**src/rtl/hazard_sequencer.sv**
```systemverilog
// ----------------------------------------------------------------------------
// hazard_sequencer
//
// Purpose: pipeline hazard control for a 5-stage in-order core. It covers
// three things: load-use interlocks, flushes after a taken branch or jump
// resolved in EX, and sequencing of a multi-cycle multiply/divide unit through
// a RUN / MD_WAIT state machine.
//
// Optional feature: define MD_TIMEOUT_EN to enable the multiply/divide timeout.
// When it is enabled, an operation that runs for MD_TIMEOUT wait cycles is
// aborted and flagged.
//
// Parameters:
//   MD_TIMEOUT        maximum MD_WAIT cycles before abort (2..255)
//
// Ports:
//   i_clk             clock; all state changes on the rising edge
//   i_rst_n           asynchronous active-low reset
//   i_id_rs1/rs2      source register indices of the instruction in ID
//   i_id_uses_rs1/2   ID instruction actually reads that source
//   i_ex_rd           destination index of the instruction in EX
//   i_ex_mem_read     EX instruction is a load
//   i_ex_redirect     taken branch or jump resolved in EX
//   i_ex_muldiv       EX instruction is a multi-cycle M-extension op
//   i_md_done         multiply/divide result valid this cycle
//   o_md_start        one-cycle start pulse to the multiply/divide unit
//   o_md_abort        one-cycle abort pulse to the multiply/divide unit
//   o_pc_stall        hold the PC
//   o_if_id_stall     hold the IF/ID register
//   o_id_ex_stall     hold the ID/EX register
//   o_if_id_flush     bubble into the IF/ID register
//   o_id_ex_flush     bubble into the ID/EX register
//   o_ex_mem_flush    bubble into the EX/MEM register
//   o_busy            state is MD_WAIT
//   o_md_err          one-cycle timeout flag
// ----------------------------------------------------------------------------
module hazard_sequencer #(
    parameter int unsigned MD_TIMEOUT = 64
) (
    input  logic       i_clk,
    input  logic       i_rst_n,
    input  logic [4:0] i_id_rs1,
    input  logic [4:0] i_id_rs2,
    input  logic       i_id_uses_rs1,
    input  logic       i_id_uses_rs2,
    input  logic [4:0] i_ex_rd,
    input  logic       i_ex_mem_read,
    input  logic       i_ex_redirect,
    input  logic       i_ex_muldiv,
    input  logic       i_md_done,
    output logic       o_md_start,
    output logic       o_md_abort,
    output logic       o_pc_stall,
    output logic       o_if_id_stall,
    output logic       o_id_ex_stall,
    output logic       o_if_id_flush,
    output logic       o_id_ex_flush,
    output logic       o_ex_mem_flush,
    output logic       o_busy,
    output logic       o_md_err
);

    // Reject an illegal timeout setting at elaboration time.
    if (MD_TIMEOUT < 2 || MD_TIMEOUT > 255) begin : g_md_timeout_range
        $error("hazard_sequencer: MD_TIMEOUT must be in 2..255");
    end

    typedef enum logic {
        ST_RUN     = 1'b0,
        ST_MD_WAIT = 1'b1
    } state_t;

    state_t r_state;
    state_t w_state_next;

    logic w_md_start;
    logic w_md_abort;
    logic w_pc_stall;
    logic w_if_id_stall;
    logic w_id_ex_stall;
    logic w_if_id_flush;
    logic w_id_ex_flush;
    logic w_ex_mem_flush;
    logic w_busy;
    logic w_md_err;

    // A load in EX whose destination is read by ID. x0 is hard-wired to zero,
    // so it can never create a dependency.
    logic w_rs1_hit;
    logic w_rs2_hit;
    logic w_load_use;

    assign w_rs1_hit  = i_id_uses_rs1 && (i_id_rs1 == i_ex_rd);
    assign w_rs2_hit  = i_id_uses_rs2 && (i_id_rs2 == i_ex_rd);
    assign w_load_use = i_ex_mem_read && (i_ex_rd != 5'd0) && (w_rs1_hit || w_rs2_hit);

`ifdef MD_TIMEOUT_EN
    localparam logic [7:0] TIMEOUT_LAST = 8'(MD_TIMEOUT - 1);

    // Counts MD_WAIT cycles that have no MD_DONE. It is cleared when the
    // operation starts and saturates so that it can never wrap.
    logic [7:0] r_wait_cnt;
    logic [7:0] w_wait_cnt_next;
    logic       w_timeout;

    assign w_timeout = (r_wait_cnt == TIMEOUT_LAST);
`endif

    always_comb begin
        w_state_next   = r_state;
        w_md_start     = 1'b0;
        w_md_abort     = 1'b0;
        w_pc_stall     = 1'b0;
        w_if_id_stall  = 1'b0;
        w_id_ex_stall  = 1'b0;
        w_if_id_flush  = 1'b0;
        w_id_ex_flush  = 1'b0;
        w_ex_mem_flush = 1'b0;
        w_busy         = 1'b0;
        w_md_err       = 1'b0;
`ifdef MD_TIMEOUT_EN
        w_wait_cnt_next = r_wait_cnt;
`endif

        unique case (r_state)
            ST_RUN: begin
                // The priority is: multiply/divide, then redirect, then load-use.
                if (i_ex_muldiv) begin
                    w_md_start = 1'b1;
                    // If the result is ready in the same cycle, the op acts
                    // like a normal ALU op and nothing is held.
                    if (!i_md_done) begin
                        w_pc_stall     = 1'b1;
                        w_if_id_stall  = 1'b1;
                        w_id_ex_stall  = 1'b1;
                        w_ex_mem_flush = 1'b1;
                        w_state_next   = ST_MD_WAIT;
`ifdef MD_TIMEOUT_EN
                        w_wait_cnt_next = 8'd0;
`endif
                    end
                end else if (i_ex_redirect) begin
                    w_if_id_flush = 1'b1;
                    w_id_ex_flush = 1'b1;
                end else if (w_load_use) begin
                    w_pc_stall    = 1'b1;
                    w_if_id_stall = 1'b1;
                    w_id_ex_flush = 1'b1;
                end
            end

            ST_MD_WAIT: begin
                w_busy = 1'b1;
                // This branch holds no stall or flush, so in this cycle the
                // EX/MEM register captures the unit's result.
                if (i_md_done) begin
                    w_state_next = ST_RUN;
`ifdef MD_TIMEOUT_EN
                end else if (w_timeout) begin
                    w_md_err       = 1'b1;
                    w_md_abort     = 1'b1;
                    w_ex_mem_flush = 1'b1;
                    w_state_next   = ST_RUN;
`endif
                end else begin
                    w_pc_stall     = 1'b1;
                    w_if_id_stall  = 1'b1;
                    w_id_ex_stall  = 1'b1;
                    w_ex_mem_flush = 1'b1;
`ifdef MD_TIMEOUT_EN
                    if (r_wait_cnt != 8'hFF) begin
                        w_wait_cnt_next = r_wait_cnt + 8'd1;
                    end
`endif
                end
            end

            default: begin
                w_state_next = ST_RUN;
            end
        endcase
    end

    always_ff @(posedge i_clk or negedge i_rst_n) begin
        if (!i_rst_n) begin
            r_state <= ST_RUN;
        end else begin
            r_state <= w_state_next;
        end
    end

`ifdef MD_TIMEOUT_EN
    always_ff @(posedge i_clk or negedge i_rst_n) begin
        if (!i_rst_n) begin
            r_wait_cnt <= 8'd0;
        end else begin
            r_wait_cnt <= w_wait_cnt_next;
        end
    end
`endif

    // The outputs are combinational from the inputs. While reset is asserted
    // they are gated off, so a live hazard pattern on the inputs cannot leak
    // through.
    assign o_md_start     = i_rst_n & w_md_start;
    assign o_md_abort     = i_rst_n & w_md_abort;
    assign o_pc_stall     = i_rst_n & w_pc_stall;
    assign o_if_id_stall  = i_rst_n & w_if_id_stall;
    assign o_id_ex_stall  = i_rst_n & w_id_ex_stall;
    assign o_if_id_flush  = i_rst_n & w_if_id_flush;
    assign o_id_ex_flush  = i_rst_n & w_id_ex_flush;
    assign o_ex_mem_flush = i_rst_n & w_ex_mem_flush;
    assign o_busy         = i_rst_n & w_busy;
    assign o_md_err       = i_rst_n & w_md_err;

endmodule

```
**config.mk**
```make
export PLATFORM = ihp-sg13g2
export DESIGN_NAME = hazard_sequencer
export DESIGN_NICKNAME = d
export VERILOG_FILES = /design/src/rtl/hazard_sequencer.sv
export SDC_FILE = /design/constraint.sdc
export NUM_CORES = 1
export LEC_CHECK = 0
export BUFFER_PORTS_ARGS = -buffer_cell sg13g2_buf_4
export CAP_MARGIN = 20
export CORE_AREA = 24 24 87 90
export CTS_BUF_LIST = sg13g2_buf_16
export DETAILED_ROUTE_END_ITERATION = 12
export DIE_AREA = 0 0 111 114
export GPL_ROUTABILITY_DRIVEN = 0
export SYNTH_ARGS = -nofsm -noshare
export SYNTH_HDL_FRONTEND = slang
export SYNTH_SLANG_ARGS = --single-unit
```
**constraint.sdc**
```tcl
create_clock -name i_clk -period 1.1 [get_ports i_clk]
set_input_delay 0.11 -clock i_clk [delete_from_list [all_inputs] [get_ports i_clk]]
set_output_delay 0.11 -clock i_clk [all_outputs]
set_load 0.1 [all_outputs]
```
**ihp-sg13g2_excerpts/config.mk**
```make
# Excerpt of ihp-sg13g2/config.mk
# A value set with ?= is a default, which the design's own settings replace.
export DONT_USE_CELLS += \
sg13g2_lgcp_1 \
sg13g2_sighold \
sg13g2_slgcp_1 \
sg13g2_dfrbp_2
export CORE_MARGIN ?= 17.5
export PLACE_DENSITY ?= 0.65
export MIN_ROUTING_LAYER    ?= Metal2
export MAX_ROUTING_LAYER    ?= Metal5
```
**ihp-sg13g2_excerpts/tech.lef**
```lef
# Excerpt of ihp-sg13g2/lef/sg13g2_tech.lef
LAYER Metal2
  TYPE ROUTING ;
  DIRECTION VERTICAL ;
  PITCH 0.48 ;
  WIDTH 0.20 ;
END Metal2
LAYER Metal3
  TYPE ROUTING ;
  DIRECTION HORIZONTAL ;
  PITCH 0.42 ;
  WIDTH 0.20 ;
END Metal3
LAYER Metal4
  TYPE ROUTING ;
  DIRECTION VERTICAL ;
  PITCH 0.48 ;
  WIDTH 0.20 ;
END Metal4
LAYER Metal5
  TYPE ROUTING ;
  DIRECTION HORIZONTAL ;
  PITCH 0.42 ;
  WIDTH 0.20 ;
END Metal5
# Excerpt of ihp-sg13g2/lef/sg13g2_stdcell.lef
SITE CoreSite
  CLASS CORE ;
  SIZE 0.48 BY 3.78 ;
END CoreSite
```
**ihp-sg13g2_excerpts/setRC.tcl**
```tcl
# Excerpt of ihp-sg13g2/setRC.tcl
# kohm/um and pF/um, for estimates until the routed wires are extracted.
set_layer_rc -layer Metal2 -resistance 2.53519E-03 -capacitance 1.69121E-04
set_layer_rc -layer Metal3 -resistance 1.54329E-03 -capacitance 1.82832E-04
set_layer_rc -layer Metal4 -resistance 6.31424E-04 -capacitance 1.66454E-04
set_layer_rc -layer Metal5 -resistance 6.84051E-04 -capacitance 8.57431E-05
set_wire_rc -signal -resistance 2.07259E-03 -capacitance 1.73072E-04
set_wire_rc -clock -resistance 2.48603E-03 -capacitance 1.44812E-04
```
**ihp-sg13g2_excerpts/cells.lib**
```liberty
/* Parts of the Liberty data used for synthesis and timing (excerpt, values as in the source). It
   holds, for a selection of cell families, the type with the most instances after synthesis (run
   1). Some cells of the worst setup path after layout (run 1) are included. Delay tables are given
   for some arcs of that path, cut to the rows and columns near its slews and loads. Where several
   tables fit an arc's edges, the slowest sets its delay; tables that set no delay on this path are
   left out. Everything else is left out. */
/* ihp-sg13g2/lib/sg13g2_stdcell_typ_1p20V_25C.lib */
library (sg13g2_stdcell_typ_1p20V_25C) {
  delay_model : table_lookup;
  capacitive_load_unit (1,pf);
  leakage_power_unit : "1pW";
  time_unit : "1ns";
  voltage_unit : "1V";
  nom_temperature : 25;
  nom_voltage : 1.2;
  operating_conditions (sg13g2_stdcell_typ_1p20V_25C) {
    process : 1;
    temperature : 25;
    voltage : 1.2;
  }
  lu_table_template (TIMING_DELAY_7x7ds1) {
    variable_1 : input_net_transition;
    variable_2 : total_output_net_capacitance;
  }
  cell (sg13g2_a22oi_1) {
    area : 10.8486;
    pin (Y) {
      direction : "output";
      function : "!((A1*A2)+(B1*B2))";
      timing () {
        related_pin : "A1";
        timing_sense : negative_unate;
        timing_type : combinational;
        when : "(A2 * B1)";
        cell_fall (TIMING_DELAY_7x7ds1) {
          index_1 ("0.0186, 0.0966, 0.174");
          index_2 ("0.001, 0.0234");
          values ( \
            "0.0444888, 0.13967", \
            "0.0760862, 0.181709", \
            "0.0964667, 0.219119" \
          );
        }
      }
    }
    pin (A1) {
      direction : "input";
      capacitance : 0.00310361;
    }
    pin (A2) {
      direction : "input";
      capacitance : 0.00309569;
    }
    pin (B1) {
      direction : "input";
      capacitance : 0.00303787;
    }
    pin (B2) {
      direction : "input";
      capacitance : 0.00301539;
    }
  }
  cell (sg13g2_and2_1) {
    area : 9.072;
    cell_leakage_power : 137.61;
    pin (X) {
      direction : "output";
      function : "(A*B)";
    }
    pin (A) {
      direction : "input";
      capacitance : 0.00254256;
    }
    pin (B) {
      direction : "input";
      capacitance : 0.00253612;
    }
  }
  cell (sg13g2_buf_1) {
    area : 7.2576;
    cell_leakage_power : 110.317;
    pin (X) {
      direction : "output";
      function : "A";
    }
    pin (A) {
      direction : "input";
      capacitance : 0.00226339;
    }
  }
  cell (sg13g2_buf_4) {
    area : 14.5152;
    pin (X) {
      direction : "output";
      function : "A";
      timing () {
        related_pin : "A";
        timing_sense : positive_unate;
        timing_type : combinational;
        cell_fall (TIMING_DELAY_7x7ds1) {
          index_1 ("0.0186, 0.0966");
          index_2 ("0.001, 0.0936");
          values ( \
            "0.0624446, 0.126646", \
            "0.0998451, 0.165055" \
          );
        }
      }
    }
    pin (A) {
      direction : "input";
      capacitance : 0.00370215;
    }
  }
  cell (sg13g2_inv_1) {
    area : 5.4432;
    cell_leakage_power : 63.0032;
    pin (Y) {
      direction : "output";
      function : "!(A)";
    }
    pin (A) {
      direction : "input";
      capacitance : 0.00286745;
    }
  }
  cell (sg13g2_nor4_2) {
    area : 21.7728;
    cell_leakage_power : 199.535;
    pin (Y) {
      direction : "output";
      function : "!(A+B+C+D)";
      timing () {
        related_pin : "B";
        timing_sense : negative_unate;
        timing_type : combinational;
        cell_rise (TIMING_DELAY_7x7ds1) {
          index_1 ("0.0186, 0.0966, 0.174");
          index_2 ("0.001, 0.0468");
          values ( \
            "0.106402, 0.381209", \
            "0.131772, 0.407908", \
            "0.148284, 0.429142" \
          );
        }
      }
    }
    pin (A) {
      direction : "input";
      capacitance : 0.00575888;
    }
    pin (B) {
      direction : "input";
      capacitance : 0.00571716;
    }
    pin (C) {
      direction : "input";
      capacitance : 0.00567206;
    }
    pin (D) {
      direction : "input";
      capacitance : 0.00553397;
    }
  }
  cell (sg13g2_o21ai_1) {
    area : 9.072;
    pin (Y) {
      direction : "output";
      function : "!((A1+A2)*B1)";
      timing () {
        related_pin : "A1";
        timing_sense : negative_unate;
        timing_type : combinational;
        cell_rise (TIMING_DELAY_7x7ds1) {
          index_1 ("0.0186, 0.0966");
          index_2 ("0.001, 0.0234");
          values ( \
            "0.0668415, 0.223627", \
            "0.0953483, 0.256032" \
          );
        }
      }
    }
    pin (A1) {
      direction : "input";
      capacitance : 0.00337155;
    }
    pin (A2) {
      direction : "input";
      capacitance : 0.0033406;
    }
    pin (B1) {
      direction : "input";
      capacitance : 0.00320963;
    }
  }
  cell (sg13g2_xor2_1) {
    area : 14.5152;
    cell_leakage_power : 184.817;
    pin (X) {
      direction : "output";
      function : "(A^B)";
      timing () {
        related_pin : "B";
        timing_sense : positive_unate;
        timing_type : combinational;
        when : "!A";
        cell_fall (TIMING_DELAY_7x7ds1) {
          index_1 ("0.0186, 0.0966");
          index_2 ("0.001, 0.0234, 0.039");
          values ( \
            "0.0809645, 0.141876, 0.177067", \
            "0.112178, 0.174534, 0.210026" \
          );
        }
      }
    }
    pin (A) {
      direction : "input";
      capacitance : 0.00574527;
    }
    pin (B) {
      direction : "input";
      capacitance : 0.00513561;
    }
  }
}
```
Word level (Yosys, flattened, before mapping). Index checks and enable logic that the tools add are counted.

Register bits: 1. Input port bits: 23. Output and inout port bits: 10. Logic and storage cells: 32.

Equality and inequality tests: 2. Multiplexer cells: 16. Bitwise logic cells: 7. Reduce and logical (&&, ||, !) cells: 6.

Operator list (count): $mux W1 (14); $eq A5 B5 Y1 (2); $and A1 B1 Y1 (6); $reduce_bool A5 Y1 (1); $logic_and A1 B1 Y1 (4); $pmux W1 S2 (2); $logic_or A1 B1 Y1 (1); $not A1 Y1 (1).

Logic depth before layout (Yosys ltp). Gate-level depths: netlist (run 1).

Depth in word-level cells: 9. Depth in mapped cells: 5. Mapped depth without buffers: 4.

Worst setup path after synthesis (run 1). No wires, ideal clock.

Path type: register to output. Start point: register r_state. End point: output port o_pc_stall. Data arrival time: 1.753 ns. Data required time: 0.990 ns. Slack: -0.763 ns. Stages on the path, launching flop included: 5. Buffers on the path: 1. Path through: dfrbpq_1 nor3_1 nand4_1 o21ai_1 buf_1.

Word-level cells in the longest chain between the ends: 3.

RTL lines: start, declared (line 73) `state_t r_state;`; start signal, assigned (line 188) `r_state <= w_state_next;`; $not A1 Y1; $pmux W1 S2 *; $and A1 B1 Y1 *; end, declared (line 53) `output logic o_pc_stall,`.

Every way passes the cells marked *; elsewhere a longest branch is shown, timed or not.

Worst setup path after layout (run 1).
Start point: input port i_ex_rd[1]. End point: output port o_if_id_stall.

Word-level cells in the longest chain between the ends: 9. Elaborated cells between the ends (all ways): 13. Those cells by class: eq/ne (2); mux (4); bitwise (1); reduce/logical (6).

RTL lines: start, declared (line 46) `input logic [4:0] i_ex_rd,`; $eq A5 B5 Y1, on equally long branches (line 93, 94); $logic_and A1 B1 Y1, on equally long branches (line 93, 94); $logic_or A1 B1 Y1 (line 95) `assign w_load_use = i_ex_mem_read && (i_ex_rd != 5'd0) && (w_rs1_hit || w_rs2_hit);`; $logic_and A1 B1 Y1 * (line 95); $mux W1 * (line 145) `end else if (w_load_use) begin`; $mux W1 * (line 142) `end else if (i_ex_redirect) begin`; $mux W1 * (line 128) `if (i_ex_muldiv) begin`; $pmux W1 S2 * (line 125) `unique case (r_state)`; $and A1 B1 Y1 * (line 208) `assign o_if_id_stall = i_rst_n & w_if_id_stall;`; end, declared (line 54) `output logic o_if_id_stall,`.

Marks and branches as above.

Cells and area after synthesis (run 1), for the excerpt's cell types.
Cells by type: xor2_1 (count 8, area of all instances 116.1 um2); buf_1 (count 4, area of all instances 29.0 um2); inv_1 (count 4, area of all instances 21.8 um2); and2_1 (count 3, area of all instances 27.2 um2); nor4_2 (count 2, area of all instances 43.5 um2); o21ai_1 (count 2, area of all instances 18.1 um2); a22oi_1 (count 1, area of all instances 10.8 um2); other types (11) (count 15, area of all instances 179.6 um2); total (count 39, area of all instances 446.3 um2).

Slew, load and delay along the final worst setup path (run 1). Loads are pin plus wire capacitance. Wire resistance can move a delay away from a plain table lookup.

Path type: input to output. Input arrival: 0.1100 ns.

Arc by arc: buf_4 (arc A -> X, transitions fall -> fall, wire delay to the input 0.0001 ns, input transition 0.0002 ns, load capacitance 0.0204 pF, arc delay 0.0669 ns, output arrival 0.1770 ns); xor2_1 (arc B -> X, transitions fall -> fall, wire delay to the input 0.0002 ns, input transition 0.0289 ns, load capacitance 0.0088 pF, arc delay 0.1063 ns, output arrival 0.2836 ns); nor4_2 (arc B -> Y, transitions fall -> rise, wire delay to the input 0.0001 ns, input transition 0.0704 ns, load capacitance 0.0051 pF, arc delay 0.1477 ns, output arrival 0.4314 ns); a22oi_1 (arc A1 -> Y, transitions rise -> fall, wire delay to the input 0.0000 ns, input transition 0.1068 ns, load capacitance 0.0100 pF, arc delay 0.1222 ns, output arrival 0.5536 ns); o21ai_1 (arc A1 -> Y, transitions fall -> rise, wire delay to the input 0.0002 ns, input transition 0.0915 ns, load capacitance 0.0031 pF, arc delay 0.1085 ns, output arrival 0.6622 ns); buf_2 (arc A -> X, transitions rise -> rise, wire delay to the input 0.0000 ns, input transition 0.0760 ns, load capacitance 0.0198 pF, arc delay 0.1126 ns, output arrival 0.7748 ns); buf_8 (arc A -> X, transitions rise -> rise, wire delay to the input 0.0003 ns, input transition 0.0517 ns, load capacitance 0.1039 pF, arc delay 0.1112 ns, output arrival 0.8863 ns).

Data arrival time: 0.8882 ns. Data required time: 0.9900 ns. Slack: 0.1018 ns.

==> results of run 1 <==
## how the worst max path moves through the flow
stage               startpoint  cells past startpoint  slack, ns             to
floorplan           i_ex_rd[0]                      5      -0.58     o_pc_stall
global placement    i_ex_rd[2]                      6       0.07  o_if_id_stall
detailed placement  i_ex_rd[0]                      6       0.03  o_if_id_stall
CTS                 i_ex_rd[0]                      6       0.03  o_if_id_stall
global route        i_ex_rd[1]                      7     -0.009     o_pc_stall
finish              i_ex_rd[1]                      7       0.10  o_if_id_stall
## layout make-up
class,count,area [sq um],area share [%]
Multi-Input combinational cell,28,346.6,38.35
Sequential cell,1,48.99,5.422
Timing Repair Buffer,31,462.7,51.20
Tie cell,2,14.52,1.606
Inverter,5,30.84,3.414
## metrics by stage
stage	setup TNS (ns)	hold WS, ns	std cells	cell area (sq um)	worst slack [ns]
after floorplan	-1.070	0.1745	40	488.1	-0.5790
after global placement	0	0.2523	66	876.4	0.06912
after detailed placement	0	0.2526	66	876.4	0.03148
after CTS	0	0.2529	66	876.4	0.02710
after global routing	-0.01817	0.2616	67	903.6	-0.009250
final	0	0.2505	67	903.6	0.1018
## kinds of logic after synthesis
kind of cell	share of synthesized area, %
simple gates	35.37
buf+inv	13.01
flops	10.98
compound gates	6.496
other cells	1.626
xor+xnor	32.52
## timing repair
item,in CTS,in global routing
resized for setup,0,2
setup buffers,0,1
setup endpoints to repair,0,2
## synth_stat cells
cell type        instances  area, sq um
sg13g2_a22oi_1           1        10.85
sg13g2_and2_1            3        27.22
sg13g2_buf_1             4        29.03
sg13g2_dfrbpq_1          1        48.99
sg13g2_inv_1             4        21.77
sg13g2_inv_2             1        7.258
sg13g2_nand2_1           2        14.52
sg13g2_nand2b_1          1        9.072
sg13g2_nand3_1           1        9.072
sg13g2_nand4_1           1        10.89
sg13g2_nor2_1            2        14.52
sg13g2_nor3_1            2        18.14
sg13g2_nor4_1            1        10.89
sg13g2_nor4_2            2        43.55
sg13g2_o21ai_1           2        18.14
sg13g2_tielo             1        7.258
sg13g2_xnor2_1           2        29.03
sg13g2_xor2_1            8        116.1
## power by group through the flow
stage	Sequential [mW]	Clock, mW	Combinational [mW]
after floorplan	0.0534	0	0.103
after CTS	0.0536	0	0.169
after detailed placement	0.0536	0	0.168
after global placement	0.0535	0	0.167
after global routing	0.0540	0	0.184
## routing by layer
metal	vias up	GRT usage, %	routed length, um
Metal5	-	0	0
Metal3	0	4.547	1222
Metal2	143	3.741	684
Metal1	179	-	-
Metal4	0	0	0
## worst register-to-register path, stage delays in order, from the launching register on
cell,delay [ns]
sg13g2_dfrbpq_1,0.20
sg13g2_nor2_1,0.06
sg13g2_nor2_1,0.07
==> impl_metrics.csv, run 1 <==
group,metric,value,unit
die,fp.dieH,114,um
sta,report.final.setup_viol,0,
sta,fanout_violations,0,
run_status,status,"finished, final reports clean",
pwr,comb-power,173,uW
sta,finalHoldViolations,0,
synth,synth_cell_types,18,
synth,post_synth.cell_area_avg,11.44,sq um
worst_setup_path,worst_path_class_setup,"in -> out",
pwr,cellInternalPower,127.1,uW
cells_and_area,fin_nets,92,
cells_and_area,count_of_fill_cells_added_during_filler_insertion,276,
min_path,hold_path_startpoint,"i_md_done",
route,postRouteAntennaNets,0,
min_path,hold_path_class,"in -> reg",
grt,number_of_antenna_violations_at_the_first_check_in_global_routing,0,
route,wire_length_after_detailed_routing,1907,um
route,routed_wire_length_per_instance,28.46,um
synth,synth_cells,39,
worst_setup_path,critPathBufInv,3,
sta,min_period_over_period,90.74,%
worst_setup_path,regToRegSetupSlack,0.64,ns
synth,ys_warn_count,1,
cells_and_area,reg.largest.list,"r_state x1",
pwr,power.share.combinational,76.3,%
worst_setup_path,worst_ep_arrival_time,0.89,ns
sta,tightestPinTransition,0.1826,ns
pwr,power.share.sequential,23.6,%
place,port_buffers,30,
cells_and_area,largest_reg_flops,1,
route,drt-initial-drc-count,13,
cells_and_area,area_growth,102.4,%
cells_and_area,largest-register,"r_state",
grt,grt_pass1_vias,388,
sta,final_max_slew_viol_count,0,
worst_setup_path,timing.rr.end,"r_state",
pwr,power.switching_fraction,43.94,%
die,floorplan.die.width,111,um
synth,post_synth_instance_area,446.3,sq um
route,post-route-drc-count,0,
clock_network,worst_setup_hold_path_clk_slew,0,ns
pwr,power.sequential.total,53.6,uW
die,core_region_area,3803,sq um
grt,wire_length_of_the_first_global_routing_pass,2880,um
pwr,dominant_power_group,"combinational cells",
pwr,irDropWorstVdd,0.6073,mV
sta,final_period_minus_worst_setup_slack,0.9982,ns
pwr,finalPower,227.1,uW
worst_setup_path,r2r_cells,2,
cells_and_area,final_core_occ,23.76,%
worst_setup_path,critPathMaxStageDelay,0.15,ns
cells_and_area,layout.cells.most_common,"sg13g2_buf_4",
worst_setup_path,critical_path.reg2reg.startpoint,"r_state",
route,vias,322,
clock_network,clock_latency,0,ns
place,dpl.hpwl,1790,um
sta,timing.slew.headroom,92.72,%
cells_and_area,final_cell_mix,"sg13g2_buf_4 (28), sg13g2_xor2_1 (8), sg13g2_inv_1 (3), sg13g2_and2_1 (3)",
flow_run,max-cap-violations,0,
die,die_area,12650,sq um
worst_setup_path,slowest_stage,"sg13g2_nor4_2",
min_path,timing.hold.worst_endpoint,"r_state",
die,taps,0,
worst_setup_path,cp_data_required_time,0.99,ns
grt,globalRouteTotalUtil,2.112,%
cells_and_area,drive_gt1_share,55.22,%
synth,ys_seq_elements,1,
die,num_rows,16,
worst_setup_path,critical_path.endpoint_type,"primary output",
worst_setup_path,crit_chain,"buf_4 > xor2_1 > nor4_2 > a22oi_1 > o21ai_1 > buf_2 > buf_8",
worst_setup_path,startpoint_type,"input pin",
route,detail_route.first_pass.iterations,2,
die,floorplan.io_pins,33,
synth,synth-seq-area-share,10.98,%
grt,overflow_left_after_global_routing,0,
worst_setup_path,timing.critical_path.max_delay_family,"buffers and inverters",
min_path,min_delay_path_depth,2,
grt,pin_count_of_the_biggest_net_entering_global_routing,5,
worst_setup_path,timing.critical_path.fanout_max,3,
clock_network,ctsHoldBuffers,0,
route,viasPerCell,4.806,
sta,clock_skew,0,ns
die,initial_utilization,11.74,%
pwr,cell_pwr_density,251.4,nW/um^2
pwr,power_switching,99.81,uW
pwr,static_leakage,188.2,nW
cells_and_area,n_antenna_cell,0,
sta,fmax,1002,MHz
Power figures use the tool's default switching activity.
==> inputs of run 2 (changes only) <==
- clock period: 1.1 -> 1.29 ns (I/O delays scaled with it)
==> impl_metrics.csv, run 2 (synthesis gave the netlist of run 1 again) <==
group,metric,value,unit
sta,min_period_over_period,84.49,%
sta,fanout_violations,0,
min_path,hold_path_class,"in -> reg",
min_path,min_delay_path_depth,2,
die,taps,0,
pwr,cell_pwr_density,216.6,nW/um^2
route,dr_wl_metal4,0,um
worst_setup_path,worst_path_class_setup,"in -> out",
worst_setup_path,critical_path.endpoint_type,"primary output",
pwr,cellInternalPower,104.2,uW
worst_setup_path,timing.critical_path.fanout_max,3,
cells_and_area,largest-register,"r_state",
worst_setup_path,timing.critical_path.max_delay_family,"compound AO/OA/AOI/OAI gates",
route,viasPerCell,4.924,
pwr,power_switching,83.49,uW
grt,number_of_antenna_violations_at_the_first_check_in_global_routing,0,
worst_setup_path,critical_path.reg2reg.startpoint,"r_state",
cells_and_area,reg.largest.list,"r_state x1",
route,detail_route.first_pass.iterations,2,
cells_and_area,final_cell_count_no_fill,66,
run_status,status,"finished, final reports clean",
pwr,power.switching_fraction,44.43,%
route,wire_length_after_detailed_routing,1852,um
worst_setup_path,regToRegSetupSlack,0.84,ns
die,fp.dieH,114,um
pwr,power.share.sequential,24.2,%
route,drt-initial-drc-count,6,
grt,grt_pass1_vias,400,
grt,wire_length_of_the_first_global_routing_pass,2887,um
cells_and_area,largest_reg_flops,1,
clock_network,ctsHoldBuffers,0,
pwr,power.share.combinational,75.7,%
sta,final_period_minus_worst_setup_slack,1.090,ns
clock_network,post-cts-setup-buffer-count,0,
worst_setup_path,critical-path-top-cell-by-count,"sg13g2_buf_4",
cells_and_area,final_core_occ,22.81,%
cells_and_area,layout.cells.most_common,"sg13g2_buf_4",
clock_network,clock_latency,0,ns
die,die_area,12650,sq um
worst_setup_path,timing.critical_path.from,"i_ex_rd[1]",
pwr,comb-power,142,uW
pwr,static_leakage,190.6,nW
route,routed_wire_length_per_instance,28.06,um
sta,timing.slew.headroom,94.08,%
grt,pin_count_of_the_biggest_net_entering_global_routing,5,
pwr,power.sequential.total,45.5,uW
sta,finalHoldViolations,0,
die,floorplan.die.width,111,um
cells_and_area,n_antenna_cell,0,
sta,grt_setup_unrepaired,"false",
sta,tightestPinTransition,0.1484,ns
min_path,hold_path_startpoint,"i_md_done",
route,routed-wl-metal3,1243,um
cells_and_area,final_cell_mix,"sg13g2_buf_4 (30), sg13g2_xor2_1 (8), sg13g2_inv_1 (4)",
sta,final.hold.worst_slack,0.2708,ns
pwr,irDropWorstVdd,0.3462,mV
place,preCtsSetupSlack,0.1736,ns
route,post-route-drc-count,0,
route,detail_route.wirelength.metal2,609,um
die,floorplan.io_pins,33,
clock_network,worst_setup_hold_path_clk_slew,0,ns
pwr,finalPower,187.9,uW
worst_setup_path,critical_path_cell_count,6,
sta,setup_total_neg_slack,0,ns
place,dpl.hpwl,1753,um
place,port_buffers,30,
cells_and_area,fin_nets,91,
worst_setup_path,startpoint_type,"input pin",
place,placed_cells_incl_taps,66,
sta,report.final.setup_viol,0,
clock_network,cts-resized-gates,0,
sta,fmax,917.5,MHz
cells_and_area,area_growth,94.31,%
cells_and_area,post-route-cell-area,867.3,sq um
cells_and_area,drive_gt1_share,51.52,%
die,core_region_area,3803,sq um
route,vias,325,
sta,setup_slack,0.2001,ns
grt,overflow_left_after_global_routing,0,
pwr,dominant_power_group,"combinational cells",
worst_setup_path,slowest_stage,"sg13g2_buf_4",
worst_setup_path,r2r_cells,2,
grt,globalRouteTotalUtil,2.104,%
die,initial_utilization,11.74,%
worst_setup_path,critPathBufInv,2,
flow_run,max-cap-violations,0,
worst_setup_path,worst_ep_arrival_time,0.96,ns
sta,clock_skew,0,ns
sta,final_max_slew_viol_count,0,
worst_setup_path,crit_chain,"buf_4 > xor2_1 > nor4_2 > a22oi_1 > o21ai_1 > buf_4",
route,postRouteAntennaNets,0,
worst_setup_path,cp_data_required_time,1.16,ns
worst_setup_path,critPathMaxStageDelay,0.22,ns
die,num_rows,16,
place,dpl_cell_area,867.3,sq um
==> run 2: final timing paths <==
kind                                       to
worst max register to register        r_state
worst max-delay path            o_if_id_stall
min in group asynchronous             r_state
max in group asynchronous             r_state
worst min-delay path                  r_state
worst min register to register        r_state
==> run 2: layout make-up <==
| class | instances | area (sq um) |
|---|---|---|
| Multi-Input combinational cell | 28 | 339.3 |
| Fill cell | 269 | 2936 |
| Inverter | 5 | 29.03 |
| Sequential cell | 1 | 48.99 |
| Tie cell | 2 | 14.52 |
| Timing Repair Buffer | 30 | 435.5 |
==> run 2: power by group through the flow <==
stage | registers (mW) | logic (mW) | clock network [mW]
after global routing | 0.0458 | 0.151 | 0
after CTS | 0.0455 | 0.143 | 0
after detailed placement | 0.0455 | 0.142 | 0
after global placement | 0.0454 | 0.141 | 0
after floorplan | 0.0453 | 0.0864 | 0
==> run 2: routing by layer <==
layer | vias to the layer above | share of wire (%) | track usage (%)
Metal1 | 175 | - | -
Metal2 | 150 | 33 | 3.355
Metal3 | 0 | 67 | 4.803
Metal4 | 0 | 0 | 0
Metal5 | - | 0 | 0
==> inputs of run 3 (changes only) <==
- clock period: 1.29 -> 0.88 ns (I/O delays scaled with it)
==> impl_metrics.csv, run 3 (synthesis gave the netlist of run 1 again) <==
group,metric,value,unit
sta,setup_slack,-0.06603,ns
worst_setup_path,critPathMaxStageDelay,0.15,ns
worst_setup_path,critical_path.endpoint_type,"primary output",
worst_setup_path,startpoint_type,"input pin",
cells_and_area,layout.cells.most_common,"sg13g2_buf_4",
die,die_area,12650,sq um
run_status,failed_checks,"setup timing",
grt,grt_pass1_vias,414,
sta,report.final.setup_viol,3,
cells_and_area,largest_reg_flops,1,
route,postRouteAntennaNets,0,
sta,fmax,1057,MHz
flow_run,max-cap-violations,0,
die,num_rows,16,
worst_setup_path,timing.critical_path.max_delay_family,"buffers and inverters",
sta,grt_setup_unrepaired,"true",
cells_and_area,count_of_fill_cells_added_during_filler_insertion,266,
sta,min_period_over_period,107.5,%
run_status,status,"complete, but fails checks",
min_path,hold_path_class,"in -> reg",
cells_and_area,final_core_occ,27.00,%
pwr,irDropWorstVdd,0.6181,mV
place,port_buffers,30,
pwr,power.share.sequential,22.0,%
grt,overflow_left_after_global_routing,0,
die,floorplan.io_pins,33,
sta,tightestPinTransition,0.1541,ns
pwr,dominant_power_group,"combinational cells",
grt,wire_length_of_the_first_global_routing_pass,2944,um
pwr,power.sequential.total,67.1,uW
grt,globalRouteTotalUtil,2.112,%
clock_network,worst_setup_hold_path_clk_slew,0,ns
sta,final_period_minus_worst_setup_slack,0.9460,ns
worst_setup_path,worst_ep_arrival_time,0.86,ns
route,post-route-drc-count,0,
worst_setup_path,critPathBufInv,3,
pwr,power_switching,126.4,uW
worst_setup_path,timing.critical_path.fanout_max,2,
route,detail_route.first_pass.iterations,2,
route,drt-initial-drc-count,12,
route,viasPerCell,4.548,
cells_and_area,largest-register,"r_state",
worst_setup_path,worst_path_class_setup,"in -> out",
sta,finalHoldViolations,0,
pwr,comb-power,238,uW
die,core_region_area,3803,sq um
pwr,power.switching_fraction,41.40,%
die,floorplan.die.width,111,um
route,wire_length_after_detailed_routing,1894,um
pwr,power.share.combinational,78.0,%
cells_and_area,n_antenna_cell,0,
pwr,static_leakage,183.0,nW
worst_setup_path,cp_data_required_time,0.79,ns
clock_network,clock_latency,0,ns
cells_and_area,drive_gt1_share,50.68,%
pwr,cellInternalPower,178.7,uW
cells_and_area,final_cell_mix,"sg13g2_buf_4 (24), sg13g2_xor2_1 (8), sg13g2_buf_1 (6)",
pwr,cell_pwr_density,297.3,nW/um^2
sta,fanout_violations,0,
grt,pin_count_of_the_biggest_net_entering_global_routing,5,
cells_and_area,reg.largest.list,"r_state x1",
place,preCtsSetupSlack,-0.1457,ns
die,taps,0,
cells_and_area,fin_nets,98,
die,fp.dieH,114,um
worst_setup_path,crit_chain,"buf_8 > xor2_1 > nor4_2 > a22oi_1 > o21ai_1 > buf_2 > buf_8",
worst_setup_path,slowest_stage,"sg13g2_nor4_2",
worst_setup_path,critical-path-top-cell-by-count,"sg13g2_buf_8",
pwr,finalPower,305.3,uW
sta,timing.slew.headroom,93.85,%
cells_and_area,area_growth,130.1,%
route,vias,332,
die,initial_utilization,11.74,%
route,routed_wire_length_per_instance,25.95,um
sta,final_max_slew_viol_count,0,
sta,clock_skew,0,ns
grt,number_of_antenna_violations_at_the_first_check_in_global_routing,0,
run 3: cell count changes in the layout (fill, tap and decap cells not counted), sizes merged:
| cell | delta |
|---|---|
| buf | +7 |
run 3: layout make-up:
class	instances	area (sq um)	share of cell area (%)
inverters	5	30.84	3.004
repair buffers	37	586.1	57.07
multi-input cells	28	346.6	33.75
flip-flops and latches	1	48.99	4.770
tie cells	2	14.52	1.413
run 3: layer usage:
layer	vias up	track usage, %	wire [um]
Metal2	143	4.011	709
Metal3	0	4.348	1184
Metal1	189	-	-
Metal4	0	0	0
Metal5	-	0	0
run 3: stage by stage:
stage | cells | TNS (ns) | area, sq um | hold WS (ns)
6_report | 73 | -0.1698 | 1027 | 0.2285
5_1_grt | 73 | -0.4410 | 1027 | 0.2405
4_1_cts | 73 | -0.2609 | 987.0 | 0.2304
3_5_place_dp | 72 | -0.3638 | 919.9 | 0.2305
3_3_place_gp | 72 | -0.2707 | 919.9 | 0.2305
2_1_floorplan | 40 | -1.598 | 502.6 | 0.1525
run 3: worst paths after layout:
path	startpoint	to	slack, ns	depth (start not counted)
worst max-delay path	i_id_rs1[3]	o_if_id_stall	-0.07	7
worst min-delay path	i_md_done	r_state	0.23	2
worst max register to register	r_state	r_state	0.41	2
worst min register to register	r_state	r_state	0.35	2
max in group asynchronous	i_rst_n	r_state	0.50	2
min in group asynchronous	i_rst_n	r_state	0.36	2
run 3: repair_timing:
action | in CTS | in global routing
setup buffers | 1 | 0
resized for setup | 5 | 3
setup endpoints to repair | 3 | 3
pin swaps | 2 | 4
hold buffers | 0 | 0
run 3: worst register-to-register path, stage delays in order, from the launching register on:
cell and delay (ns):
sg13g2_dfrbpq_1 0.21, sg13g2_nor2_1 0.06, sg13g2_nor2_1 0.07
run 3: power by group through the flow:
stage	logic (mW)	registers [mW]	clock network, mW
detailed placement	0.216	0.0672	0
CTS	0.231	0.0673	0
floorplan	0.132	0.0667	0
global route	0.251	0.0676	0
global placement	0.214	0.0671	0
